File: src/rtl/i2c_receptor_transacciones.sv
// I2C target: decodes START/STOP, matches OWN_ADDR, receives a 16-bit write word or serializes a 16-bit read word.
// SCL/SDA are oversampled on clk; SDA_OUT/SDA_OE only move on SCL falls (or START/STOP/reset).
module i2c_receptor_transacciones #(
  parameter logic [6:0] OWN_ADDR = 7'h2A
) (
  input  logic        clk,
  input  logic        rst,
  input  logic        SCL,
  input  logic        SDA_IN,
  output logic        SDA_OUT,
  output logic        SDA_OE,
  input  logic [15:0] RD_DATA,
  output logic [15:0] WR_DATA,
  output logic        WR_STB,
  output logic        RD_STB,
  output logic        BUSY
);

  localparam logic [2:0] IDLE      = 3'd0;
  localparam logic [2:0] ADDR      = 3'd1;
  localparam logic [2:0] ACK_ADDR  = 3'd2;
  localparam logic [2:0] WRITE     = 3'd3;
  localparam logic [2:0] ACK_WR    = 3'd4;
  localparam logic [2:0] READ      = 3'd5;
  localparam logic [2:0] MACK      = 3'd6;
  localparam logic [2:0] WAIT_STOP = 3'd7;

  logic        scl_q, sda_q;
  logic [2:0]  state_q, state_d;
  logic [2:0]  bit_cnt_q, bit_cnt_d;
  logic        byte_cnt_q, byte_cnt_d;
  logic        ack_ph_q, ack_ph_d;
  logic        rw_q, rw_d;
  logic [14:0] shift_q, shift_d;
  logic [15:0] tx_q, tx_d;
  logic [15:0] wr_data_q, wr_data_d;
  logic        sda_out_q, sda_out_d;
  logic        sda_oe_q, sda_oe_d;
  logic        wr_stb_q, wr_stb_d;
  logic        rd_stb_q, rd_stb_d;
  logic        busy_q, busy_d;

  logic rise, fall, start, stop;

  assign rise  = SCL & ~scl_q;
  assign fall  = ~SCL & scl_q;
  assign start = SCL & scl_q & sda_q & ~SDA_IN;
  assign stop  = SCL & scl_q & ~sda_q & SDA_IN;

  always_comb begin
    state_d    = state_q;
    bit_cnt_d  = bit_cnt_q;
    byte_cnt_d = byte_cnt_q;
    ack_ph_d   = ack_ph_q;
    rw_d       = rw_q;
    shift_d    = shift_q;
    tx_d       = tx_q;
    wr_data_d  = wr_data_q;
    sda_out_d  = sda_out_q;
    sda_oe_d   = sda_oe_q;
    wr_stb_d   = 1'b0;
    rd_stb_d   = 1'b0;
    busy_d     = busy_q;

    if (stop) begin
      state_d   = IDLE;
      sda_oe_d  = 1'b0;
      sda_out_d = 1'b1;
      busy_d    = 1'b0;
    end else if (start) begin
      // Repeated start drops any partial word; WR_DATA is left untouched.
      state_d    = ADDR;
      bit_cnt_d  = 3'd0;
      byte_cnt_d = 1'b0;
      ack_ph_d   = 1'b0;
      sda_oe_d   = 1'b0;
      sda_out_d  = 1'b1;
      busy_d     = 1'b0;
    end else if (!(rise && fall)) begin
      case (state_q)
        IDLE: ;
        ADDR: if (rise) begin
          shift_d   = {shift_q[13:0], SDA_IN};
          bit_cnt_d = bit_cnt_q + 3'd1;
          if (bit_cnt_q == 3'd7) begin
            rw_d = SDA_IN;
            if (shift_q[6:0] == OWN_ADDR) begin
              state_d  = ACK_ADDR;
              busy_d   = 1'b1;
              ack_ph_d = 1'b0;
            end else begin
              state_d = WAIT_STOP;
            end
          end
        end
        ACK_ADDR: if (fall) begin
          if (!ack_ph_q) begin
            ack_ph_d  = 1'b1;
            sda_oe_d  = 1'b1;
            sda_out_d = 1'b0;
          end else begin
            ack_ph_d  = 1'b0;
            bit_cnt_d = 3'd0;
            if (rw_q) begin
              state_d   = READ;
              tx_d      = {RD_DATA[14:0], 1'b0};
              sda_out_d = RD_DATA[15];
              sda_oe_d  = 1'b1;
              rd_stb_d  = 1'b1;
            end else begin
              state_d   = WRITE;
              sda_oe_d  = 1'b0;
              sda_out_d = 1'b1;
            end
          end
        end
        WRITE: if (rise) begin
          shift_d   = {shift_q[13:0], SDA_IN};
          bit_cnt_d = bit_cnt_q + 3'd1;
          if (bit_cnt_q == 3'd7) begin
            state_d  = ACK_WR;
            ack_ph_d = 1'b0;
            if (byte_cnt_q) begin
              wr_data_d = {shift_q, SDA_IN};
              wr_stb_d  = 1'b1;
            end
          end
        end
        ACK_WR: if (fall) begin
          if (!ack_ph_q) begin
            ack_ph_d  = 1'b1;
            sda_oe_d  = 1'b1;
            sda_out_d = 1'b0;
          end else begin
            ack_ph_d  = 1'b0;
            sda_oe_d  = 1'b0;
            sda_out_d = 1'b1;
            if (!byte_cnt_q) begin
              state_d    = WRITE;
              byte_cnt_d = 1'b1;
              bit_cnt_d  = 3'd0;
            end else begin
              state_d = WAIT_STOP;
            end
          end
        end
        READ: if (fall) begin
          if (bit_cnt_q == 3'd7) begin
            state_d   = MACK;
            ack_ph_d  = 1'b0;
            sda_oe_d  = 1'b0;
            sda_out_d = 1'b1;
          end else begin
            bit_cnt_d = bit_cnt_q + 3'd1;
            sda_out_d = tx_q[15];
            tx_d      = {tx_q[14:0], 1'b0};
          end
        end
        MACK: begin
          // ack_ph marks "controller ACKed byte 0, drive bit 8 at the next fall".
          if (rise && !ack_ph_q) begin
            if (!byte_cnt_q && !SDA_IN) begin
              ack_ph_d   = 1'b1;
              byte_cnt_d = 1'b1;
            end else begin
              state_d = WAIT_STOP;
            end
          end else if (fall && ack_ph_q) begin
            state_d   = READ;
            ack_ph_d  = 1'b0;
            bit_cnt_d = 3'd0;
            sda_oe_d  = 1'b1;
            sda_out_d = tx_q[15];
            tx_d      = {tx_q[14:0], 1'b0};
          end
        end
        WAIT_STOP: begin
          sda_oe_d  = 1'b0;
          sda_out_d = 1'b1;
        end
        default: state_d = IDLE;
      endcase
    end
  end

  always_ff @(posedge clk) begin
    if (!rst) begin
      scl_q      <= 1'b1;
      sda_q      <= 1'b1;
      state_q    <= IDLE;
      bit_cnt_q  <= 3'd0;
      byte_cnt_q <= 1'b0;
      ack_ph_q   <= 1'b0;
      rw_q       <= 1'b0;
      shift_q    <= '0;
      tx_q       <= '0;
      wr_data_q  <= '0;
      sda_out_q  <= 1'b1;
      sda_oe_q   <= 1'b0;
      wr_stb_q   <= 1'b0;
      rd_stb_q   <= 1'b0;
      busy_q     <= 1'b0;
    end else begin
      scl_q      <= SCL;
      sda_q      <= SDA_IN;
      state_q    <= state_d;
      bit_cnt_q  <= bit_cnt_d;
      byte_cnt_q <= byte_cnt_d;
      ack_ph_q   <= ack_ph_d;
      rw_q       <= rw_d;
      shift_q    <= shift_d;
      tx_q       <= tx_d;
      wr_data_q  <= wr_data_d;
      sda_out_q  <= sda_out_d;
      sda_oe_q   <= sda_oe_d;
      wr_stb_q   <= wr_stb_d;
      rd_stb_q   <= rd_stb_d;
      busy_q     <= busy_d;
    end
  end

  assign SDA_OUT = sda_out_q;
  assign SDA_OE  = sda_oe_q;
  assign WR_DATA = wr_data_q;
  assign WR_STB  = wr_stb_q;
  assign RD_STB  = rd_stb_q;
  assign BUSY    = busy_q;

endmodule

File: config.mk
export PLATFORM = ihp-sg13g2
export DESIGN_NAME = i2c_receptor_transacciones
export DESIGN_NICKNAME = d
export VERILOG_FILES = /design/src/rtl/i2c_receptor_transacciones.sv
export SDC_FILE = /design/constraint.sdc
export NUM_CORES = 1
export LEC_CHECK = 0
export BUFFER_PORTS_ARGS = -buffer_cell sg13g2_buf_2
export CELL_PAD_IN_SITES_DETAIL_PLACEMENT = 2
export CELL_PAD_IN_SITES_GLOBAL_PLACEMENT = 2
export CORE_AREA = 18 18 147 150
export CTS_BUF_LIST = sg13g2_buf_2 sg13g2_buf_4 sg13g2_buf_8
export DETAILED_ROUTE_END_ITERATION = 12
export DIE_AREA = 0 0 165 168
export GPL_ROUTABILITY_DRIVEN = 0
export PLACE_DENSITY = 0.92
export SLEW_MARGIN = 5
export SYNTH_ARGS = -nofsm -noshare
export SYNTH_HDL_FRONTEND = slang
export SYNTH_SLANG_ARGS = --single-unit
File: constraint.sdc
create_clock -name clk -period 1.8 [get_ports clk]
set_clock_uncertainty 0.2 [all_clocks]
set_input_delay 0.09 -clock clk [delete_from_list [all_inputs] [get_ports clk]]
set_output_delay 0.09 -clock clk [all_outputs]
set_load 0.02 [all_outputs]
# ---- After elaboration in Yosys (flattened, before gate mapping)
# Cells that the tools add are included.
dict set report op_classes {
  muxes 79
  addsub 1
  mul 0
  order_cmp 0
  bitwise 21
  n_reduce_logical 32
  eq_ne 48
  n_div 0
  shifts 0
}
# cell n
set ops {}
lappend ops {{2-to-1 mux 16 bit} 7}
lappend ops {{2-to-1 mux 3 bit} 28}
lappend ops {{inequality test 3 bit (second input constant)} 19}
lappend ops {{one-hot mux 16 bit (3 select lines)} 1}
lappend ops {{2-to-1 mux 1 bit} 37}
lappend ops {{inequality test 2 bit (second input constant)} 15}
lappend ops {{AND reduction 14 bit} 2}
lappend ops {{AND reduction 11 bit} 2}
lappend ops {{AND reduction 7 bit} 3}
lappend ops {{one-hot mux 3 bit (6 select lines)} 1}
lappend ops {{nonzero test 6 bit} 3}
lappend ops {{== test 3 bit (second input constant)} 5}
lappend ops {{one-hot mux 1 bit (5 select lines)} 3}
lappend ops {{one-hot mux 3 bit (5 select lines)} 1}
lappend ops {{NOT 1 bit} 14}
lappend ops {{OR reduction 7 bit} 2}
lappend ops {{AND reduction 13 bit} 1}
lappend ops {{inequality test 4 bit (second input constant)} 3}
lappend ops {{AND reduction 5 bit} 2}
lappend ops {{AND reduction 8 bit} 1}
lappend ops {{AND 1 bit} 7}
lappend ops {{== test 7 x 6 -> 1 bit (second input constant)} 1}
lappend ops {{nonzero test 7 bit} 1}
lappend ops {{== test 3 x 2 -> 1 bit (second input constant)} 2}
lappend ops {{11 further kinds} 20}
dict set report word_totals {
  out_inout_bits 21
  in_bits 20
  latch_bits 0
  romBits 0
  mem_count 0
  elab_cells 197
  ram_bits 0
  register_bits 63
}

# ---- Logic depth before layout (Yosys ltp)
dict set report logic_depth {
  word_depth 8
  ltp_mapped 8
  ltp_nobuf 6
}

# ---- Worst setup path before layout
# OpenSTA, ideal clock, no wires.
dict set report synth_timing {
  path_type {register -> register}
  from {reg state_q[0]}
  to {reg state_q[1]}
  path_stages_with_launch 9
  n_path_buf 2
  required_time_ns 1.477
  t_arrival_ns 1.009
  synth_period_minus_slack_ns 1.332
  slack_ns 0.468
  setup_time_ns 0.123
  path_cell_list {dfrbpq_1 buf_4 or2_1 buf_2 nor2_1 a221oi_1 a221oi_1 mux2_1 nor2_1}
}
dict set report synth_via {
  elab_chain_len 3
  elab_cells_between_ends 21
  classes_between {eq/ne: 18; mux: 1; reduce/logical: 2}
}
# element line_no
set synth_rtl {}
lappend synth_rtl {{start, declared} 29} ;# logic [2:0] state_q, state_d;
lappend synth_rtl {{start signal, assigned} 206} ;# state_q <= state_d;
lappend synth_rtl {{== test 3 bit (tied with other cells)} 80} ;# case (state_q)
lappend synth_rtl {{nonzero test 6 bit (no line) (tied with other cells)} --}
lappend synth_rtl {{AND reduction 14 bit (no line)} --}
# Parallel ways exist; a longest one is shown, timed or not.
# A chain may end at the register's enable or synchronous reset.

# ---- Worst setup path in the final report
dict set report layout_timing {
  from {in SCL}
  to {reg bit_cnt_q[2]}
}
dict set report layout_via {
  elab_chain_len 5
  elab_cells_between_ends 26
  classes_between {eq/ne: 11; mux: 1; bitwise: 9; reduce/logical: 5}
}
# element line_no
set layout_rtl {}
lappend layout_rtl {{start, declared} 8} ;# input logic SCL,
lappend layout_rtl {{AND 1 bit / NOT 1 bit (equally long branches)} {47, 48, 46}}
lappend layout_rtl {{AND 1 bit, on equally long branches} {47, 46, 48}}
lappend layout_rtl {{AND 1 bit (tied with other cells)} 47} ;# assign start = SCL & scl_q & sda_q & ~SDA_IN;
lappend layout_rtl {{inequality test 3 bit (no line) (tied with other cells)} --}
lappend layout_rtl {{AND reduction 13 bit (no line)} --}
lappend layout_rtl {{end signal, assigned} 207} ;# bit_cnt_q <= bit_cnt_d;
lappend layout_rtl {{end, declared} 30} ;# logic [2:0] bit_cnt_q, bit_cnt_d;
# Parallel ways exist; a longest one is shown, timed or not.

==> results.py <==
metrics = {
    "status": {
        "status": "finished with violations",
        "violations": "fanout limit",
    },
    "clock_tree": {
        "htreeDepth": 4,
        "cts_tree": "built",
        "clock_latency_ps": 340,
        "cts.clk_slew.worst_paths_ps": 30,
        "clockBufferDepth": 2,
        "cts_sinks": 62,
        "cts_made_buffers": 17,
        "cts_root_buf": "buf_4",
    },
    "setup_path": {
        "slowest_stage": "dlygate4sd3_1",
        "critPathMaxStageDelay_ps": 360,
        "cp_data_required_time_ps": 1810,
        "startpoint_type": "primary input",
        "path_cells": "dlygate4sd3_1 -> buf_2 -> buf_1 -> nand2b_1 -> o21ai_1 -> a221oi_1 -> or3_2 -> o21ai_1 -> nor2b_1",
        "crit_top_cell": "o21ai_1",
        "r2r_start": "state_q[2]",
        "path_class": "primary input to flop",
        "startpoint": "SCL",
        "endpoint_kind": "flop",
        "cp_top_family": "simple AND/OR/NAND/NOR gates",
        "path_buf_inv": 3,
        "critPathMaxFanout": 6,
        "critPathArrivalTime_ps": 1780,
    },
    "floorplanning": {
        "tap_cells": 0,
        "num_rows": 34,
        "die_area_mm2": 0.0277,
        "core_mm2": 0.0165,
        "io-pin-count": 41,
        "start_util_pct": 39.1,
        "fp.dieW_um": 165,
        "die_h_um": 168,
    },
    "timing": {
        "min_period_over_period_pct": 98.5,
        "fmax_ghz": 0.564,
        "tightest_slew_ps": 456,
        "setup_viol": 0,
        "post-route-min-period_ps": 1770,
        "max_slew_margin_pct": 81.8,
        "finalHoldViolations": 0,
        "drv_fanout": 1,
        "finalMaxSlewViolations": 0,
    },
    "routing": {
        "antenna_left": 0,
        "vias": 3636,
        "drt-initial-drc-count": 318,
        "drcViolationCount": 0,
        "dr.pass1.iters": 4,
        "wire_per_inst_um": 32.2,
        "wirelength_um": 18800,
        "viasPerCell": 6.24,
    },
    "power_and_ir_drop": {
        "swShare_pct": 27.4,
        "pwr-share-clk_pct": 27.2,
        "internal-power_mw": 3.00,
        "comb_power_share_pct": 24.3,
        "leakage_nw": 553,
        "pwr-share-seq_pct": 48.5,
        "peakVddDrop_mv": 12.8,
        "p_switching_mw": 1.13,
        "power_density_mw_per_mm2": 509,
    },
    "global_routing": {
        "antenna_found_initial": 0,
        "grt-ovfl-total": 0,
        "grt_max_degree": 17,
        "grt.total_usage_pct": 8.30,
        "grt_pass1_wl_um": 25900,
        "first_global_vias": 3640,
    },
    "cells_and_area": {
        "drive_above_1_share_pct": 14.1,
        "n_antenna_cell": 0,
        "regArea_mm2": 0.00304,
        "syn2layout_area_growth_pct": 25.6,
        "num-nets-final": 603,
        "fillCellCount": 1092,
        "multi_input_area_mm2": 0.00305,
        "layout.cells.non_filler": 583,
        "final_util_pct": 49.1,
    },
    "synth": {
        "avgSynthCellArea_um2": 15.4,
        "synth_cells": 421,
        "ys_types": 33,
        "seq_area_frac_synth_pct": 47.0,
        "syn_area_mm2": 0.00647,
        "yosys_warnings": 1,
        "ys_ff_latch": 62,
    },
    "placed_design": {
        "port-buffer-count": 40,
        "placed_cells": 534,
        "dp_hpwl_um": 11200,
    },
    "job": {
        "cap_violations": 0,
    },
    "worst_hold_path": {
        "hold_start": "WR_DATA[10]",
        "hp-class": "flop to flop",
    },
}
## cells by family (layout without fill, tap and decap cells)
family	count (synthesis)	in the layout	synth area share [%]
simple gates	207	207	28.6
other cells	1	62	0.112
mux	16	16	4.49
buf+inv	42	143	5.92
xor+xnor	1	1	0.224
flops	62	62	47.0
compound gates	92	92	13.7
## per-stage QoR
stage / setup TNS (ps) / power (mW) / area, um2 / setup WS (ps) / hold WS [ps]
2_1_floorplan: 0 / 2.67 / 6910 / 468 / 11.1
3_3_place_gp: 0 / 2.81 / 7290 / 165 / 70.8
3_5_place_dp: 0 / 2.85 / 7290 / 92.7 / 86.0
4_1_cts: 0 / 4.00 / 8020 / 38.5 / 109
5_1_grt: -154 / 4.30 / 8120 / -50.4 / 120
6_report: 0 / 4.13 / 8120 / 27.1 / 105
## power by group through the flow
stage / sequential [mW] / combinational, mW / clock (mW)
2_1_floorplan: 1.99 / 0.683 / 0
3_3_place_gp: 2.01 / 0.804 / 0
3_5_place_dp: 2.02 / 0.836 / 0
4_1_cts: 2.00 / 0.885 / 1.12
5_1_grt: 2.01 / 1.09 / 1.21
6_report: 2.00 / 1.00 / 1.13
## registers in the layout (all words and copies together) (netlist names), 3 cells and up
signal and flops:
shift_q 15, bit_cnt_q 3, WR_DATA 16, tx_q 15
state_q 3
## tightest hold or removal path, cell delays in order (launching register included)
cell      delay [ps]
dfrbpq_1         170
nand2b_1          40
a21oi_1           50
## cell usage after synthesis (all sizes together)
cell type  number  area, um2
nand2b         44        405
nand3b          6       76.2
nor3           26        250
xnor2           1       14.5
nor4            2       32.7
o21ai          32        290
nand3           7       63.5
a21oi          46        417
nand2          44        319
dfrbpq         62       3040
or3             2       25.4
tiehi           1       7.26
mux2           16        290
a22oi           5       54.2
and2            7       63.5
a221oi          6       87.1
nor2           30        218
nor2b          21        194
or2             7       63.5
inv            10       54.4
and3            4       50.8
and4            2       29.0
nand4           4       43.5
or4             1       14.5
a21o            3       38.1
buf            32        328
## final cells by class
cell class / count / area share (%)
multi-input cells: 316 / 37.6
repair buffers: 114 / 13.8
inverters: 10 / 0.670
clock buffers: 17 / 4.83
clock inverters: 2 / 0.134
flip-flops and latches: 62 / 37.4
tie cells: 62 / 5.54
## worst paths after layout
kind | endpoint | slack, ps | depth (start not counted)
setup / recovery | bit_cnt_q[2] | 30 | 9
hold / removal | WR_DATA[10] | 110 | 2
setup reg to reg | bit_cnt_q[2] | 30 | 7
hold reg to reg | WR_DATA[10] | 110 | 2
## cell usage in the layout, fill, tap and decap left out, drive strengths merged
cell and n:
buf 111, tiehi 62, dfrbpq 62, a21oi 46, nand2 44, nand2b 44
o21ai 32, nor2 30, nor3 26, nor2b 21, dlygate4sd3 20, mux2 16
inv 12, nand3 7, and2 7, or2 7, nand3b 6, a221oi 6
a22oi 5, nand4 4, and3 4, a21o 3, or3 2, and4 2
nor4 2, xnor2 1, or4 1
## routing by layer
metal	up-vias	routed length [um]	share of wire, %	GRT usage [%]
Metal4	0	1070	5.7	0.0963
Metal2	1765	10900	58	23.0
Metal3	126	6840	36	11.3
Metal1	1745	-	-	-
Metal5	-	0	0	0
## repair_timing
action | 4_1_cts | 5_1_grt
endpoints found under the setup margin | 0 | 30
gates resized for setup | 0 | 9
hold endpoints to repair | 30 | 0
setup buffers | 0 | 10
hold buffers | 20 | 0
(Power assumes the default switching activity.)
